**src/rtl/hazard_stall_unit.sv**
```systemverilog
// RAW interlock for a 5-stage pipeline without forwarding: shadow scoreboard of
// in-flight destinations in EX/MEM/WB, stall/bubble control and saturating perf counters.
module hazard_stall_unit #(
    parameter int CNT_W = 16
) (
    input  logic             clk,
    input  logic             rst,
    input  logic             id_valid,
    input  logic [4:0]       id_rs,
    input  logic [4:0]       id_rt,
    input  logic             id_use_rs,
    input  logic             id_use_rt,
    input  logic             id_reg_write,
    input  logic [4:0]       id_dst,
    input  logic             flush,
    output logic             stall,
    output logic             pc_en,
    output logic             ifid_en,
    output logic             idex_bubble,
    output logic [CNT_W-1:0] stall_cnt,
    output logic [CNT_W-1:0] issue_cnt
);

    typedef struct packed {
        logic       v;
        logic [4:0] r;
    } sb_entry_t;

    sb_entry_t sb_ex, sb_mem, sb_wb;
    logic      hazard;
    logic      rs_hit, rt_hit;

    function automatic logic hit(input sb_entry_t e, input logic [4:0] r);
        return e.v && (e.r == r) && (r != 5'd0);
    endfunction

    always_comb begin
        rs_hit = hit(sb_ex, id_rs) || hit(sb_mem, id_rs) || hit(sb_wb, id_rs);
        rt_hit = hit(sb_ex, id_rt) || hit(sb_mem, id_rt) || hit(sb_wb, id_rt);
        hazard = id_valid && ((id_use_rs && rs_hit) || (id_use_rt && rt_hit));
    end

    assign stall       = hazard;
    assign pc_en       = ~hazard;
    assign ifid_en     = ~hazard;
    assign idex_bubble = hazard;

    always_ff @(posedge clk or posedge rst) begin
        if (rst) begin
            sb_ex     <= '0;
            sb_mem    <= '0;
            sb_wb     <= '0;
            stall_cnt <= '0;
            issue_cnt <= '0;
        end else begin
            if (flush) begin
                sb_ex  <= '0;
                sb_mem <= '0;
                sb_wb  <= '0;
            end else begin
                sb_wb    <= sb_mem;
                sb_mem   <= sb_ex;
                // a stalled instruction enters as an invalid entry: the bubble
                sb_ex.v  <= id_valid && !hazard && id_reg_write && (id_dst != 5'd0);
                sb_ex.r  <= id_dst;
            end
            if (hazard && (stall_cnt != '1))
                stall_cnt <= stall_cnt + CNT_W'(1);
            if (id_valid && !hazard && (issue_cnt != '1))
                issue_cnt <= issue_cnt + CNT_W'(1);
        end
    end

endmodule
```
**config.mk**
```make
export PLATFORM = ihp-sg13g2
export DESIGN_NAME = hazard_stall_unit
export DESIGN_NICKNAME = d
export VERILOG_FILES = /design/src/rtl/hazard_stall_unit.sv
export SDC_FILE = /design/constraint.sdc
export NUM_CORES = 1
export LEC_CHECK = 0
export BUFFER_PORTS_ARGS = -buffer_cell sg13g2_buf_2
export CAP_MARGIN = 20
export CORE_MARGIN = 22
export CORE_UTILIZATION = 45
export DETAILED_ROUTE_END_ITERATION = 10
export HOLD_SLACK_MARGIN = 0.03
export PLACE_DENSITY = 0.81
export SLEW_MARGIN = 0
export SYNTH_ARGS = -nofsm -noshare
export SYNTH_HDL_FRONTEND = slang
export SYNTH_SLANG_ARGS = --single-unit
export TNS_END_PERCENT = 1
```
**constraint.sdc**
```tcl
create_clock -name clk -period 2.15 [get_ports clk]
set_input_delay 0.3225 -clock clk [delete_from_list [all_inputs] [get_ports clk]]
set_output_delay 0.3225 -clock clk [all_outputs]
set_load 0.01 [all_outputs]
```
==> flow_summary.yaml <==
run_status:
  run_status: "finished clean"
power:
  power-per-cell-area_mw_per_mm2: 372
  total_leakage_power_nw: 312
  report.power.total_mw: 1.98
  ir_drop_mv: 2.50
cells_and_area:
  final_std_cells_w_o_fill: 327
  final_common_cell: "buf_2"
  num-nets-final: 345
  design_area_final_mm2: 0.00532
  layout-area-overhead-vs-synth_pct: 15.0
  layout_common_cells: "buf_2 (57), dfrbpq_1 (50), xor2_1 (34)"
  final_util_pct: 53.5
  ff_latch_area_mm2: 0.00245
  share_of_cells_above_drive_strength_1_pct: 21.1
  num_antenna_cells: 0
  multi_input_area_mm2: 0.00197
  num-fill-cells: 573
synth:
  avgSynthCellArea_um2: 18.8
  synth_cell_types: 28
  synth.ff_latch_count: 50
  postSynthCellCount: 246
  synth_flop_cell: "dfrbpq_1"
  synth.net_count: 268
  synth.cell_area_mm2: 0.00463
  ys_seq_area_share_pct: 52.9
  yosysWarningCount: 1
grt:
  via_count_of_the_first_global_routing_pass: 2016
  grt_start_max_net_pins: 9
  antenna_violations_before_repair: 0
  grt_first_pass_wirelength_mm: 13.3
  overall_routing_resource_usage_pct: 5.61
  globalRouteOverflowTotal: 0
clock_network:
  clk_latency_ps: 240
  cts_made_buffers: 9
  cts_max_level: 3
  cts_sinks: 50
  cts-hold-fix-buffers: 0
  clk_path_buf_depth: 2
  clock_pin_slew_worst_setup_and_hold_paths_ps: 50
  post_cts.repair.setup_buffers: 0
  cts.repair.resized: 0
  tritoncts_clock_tree: "done"
  clock_tree.root_cell: "buf_4"
placed_design:
  placed_area_mm2: 0.00516
  placement.io_buffers: 57
  placed_cells: 312
  post-place-ws_ps: 279
  gpl.final_weighted_congestion: 0.516
  place.detailed.hpwl_mm: 6.75
floorplan:
  tap_cells: 0
  die_height_um: 145
  area_of_the_die_mm2: 0.0211
  initial_utilization_pct: 46.5
  chipWidth_um: 145
  core.rowCount: 26
  core_area_mm2: 0.00995
  floorplan.io_pins: 58
route:
  firstDrtPassIters: 4
  drc_viols: 0
  wl_per_cell_um: 25.8
  drt-total-wl_mm: 8.42
  initialDrtViolationCount: 115
  via_per_inst: 5.90
  num_vias: 1929
  detail-route-antenna-nets: 0
sta:
  finalClockSkew_ps: 4.77
  final_period_minus_worst_setup_slack_ps: 1800
  finalSetupViolations: 0
  rsz0062_at_grt: "no"
  report.final.slew_viol_count: 0
  drv_fanout: 0
  setup_ws_ps: 351
  achievable_clock_frequency_mhz: 556
  timing_hold_violations_final: 0
  slew_headroom_pct: 89.0
  worst-slew-pin-transition_ps: 275
  timing.hold.ws_ps: 238
  fin_setup_tns_ps: 0
  post-route-period-util_pct: 83.7
setup_path:
  worst-path-max-fanout: 6
  timing.rr.start: "issue_cnt[0]"
  worstSetupStartpointType: "flip-flop"
  rr_worst_depth: 8
  criticalPathCategory: "reg2out"
  reg2reg_slack_ps: 460
  worst_endpoint_required_time_ps: 1830
  worst_ep_arrival_time_ps: 1480
  timing.critical_path.to_type: "output pin"
  timing.rr.end: "issue_cnt[2]"
min_path:
  hold_path_depth: 2
  min-delay-path-class: "in2reg"
  timing.hold.worst.start: "id_dst[4]"
  hold-path-endpoint: "sb_ex[4]"
flow_run:
  maxCapViolCount: 0
where the power goes:
part,total [mW],internal [mW],switching [mW]
Clock,0.365,0.163,0.203
Combinational,0.209,0.112,0.0975
Sequential,1.40,1.35,0.0533
Total,1.98,1.62,0.353
synth_stat cells (3+ instances only):
master	count	area share, %
o21ai_1	7	1.4
xor2_1	34	11
nor2b_1	20	3.9
xnor2_1	21	6.6
nand3_1	11	2.2
nor4_1	13	3.1
dfrbpq_1	50	53
buf_2	3	0.59
mux2_1	4	1.6
nor3_1	11	2.2
inv_1	12	1.4
nand2_1	8	1.3
and3_1	3	0.82
buf_1	5	0.78
nor2_1	4	0.63
and2_1	8	1.6
nand4_1	15	3.5
worst max path at each step:
| stage | startpoint | end | slack [ps] | cells past startpoint |
|---|---|---|---|---|
| 2_1_floorplan | id_rt[3] | pc_en | 540 | 9 |
| 3_3_place_gp | id_rs[2] | issue_cnt[5] | 330 | 9 |
| 3_5_place_dp | id_rs[2] | issue_cnt[4] | 280 | 9 |
| 4_1_cts | sb_ex[3] | ifid_en | 320 | 8 |
| 5_1_grt | sb_ex[3] | ifid_en | 170 | 8 |
| 6_report | sb_ex[3] | ifid_en | 350 | 8 |
cell families after synthesis:
| kind of cell | count (synthesis) | share of synthesized area [%] |
|---|---|---|
| compound gates | 12 | 2.51 |
| xor+xnor | 55 | 17.2 |
| buf+inv | 24 | 4.43 |
| flops | 50 | 52.9 |
| mux | 4 | 1.57 |
| simple gates | 101 | 21.3 |
state kept, by name, indices dropped and copies added, names as in the netlist:
signal / flops
issue_cnt: 16
sb_ex: 6
sb_mem: 6
sb_wb: 6
stall_cnt: 16
final cells by class:
class,count,share of cell area [%]
multi-input cells,172,37.1
repair buffers,78,12.6
flip-flops and latches,50,46.0
inverters,12,1.23
clock inverters,6,0.614
clock buffers,9,2.45
critical path: stages, from the launching register on:
cell      delay, ps
dfrbpq_1        210
xor2_1          110
nor4_1          210
nand3_1         120
a21oi_1         100
nor2_1          140
nor2b_1         170
inv_1            80
buf_2           100
metal layers:
layer / vias up / wire, um / global-route usage, % / share of wire (%)
Metal2: 873 / 4890 / 14.9 / 58
Metal3: 20 / 3440 / 8.39 / 41
Metal4: 0 / 99 / 0 / 1.2
Metal5: - / 0 / 0 / 0
Metal1: 1036 / - / - / -
Power figures use the tool's default switching activity.
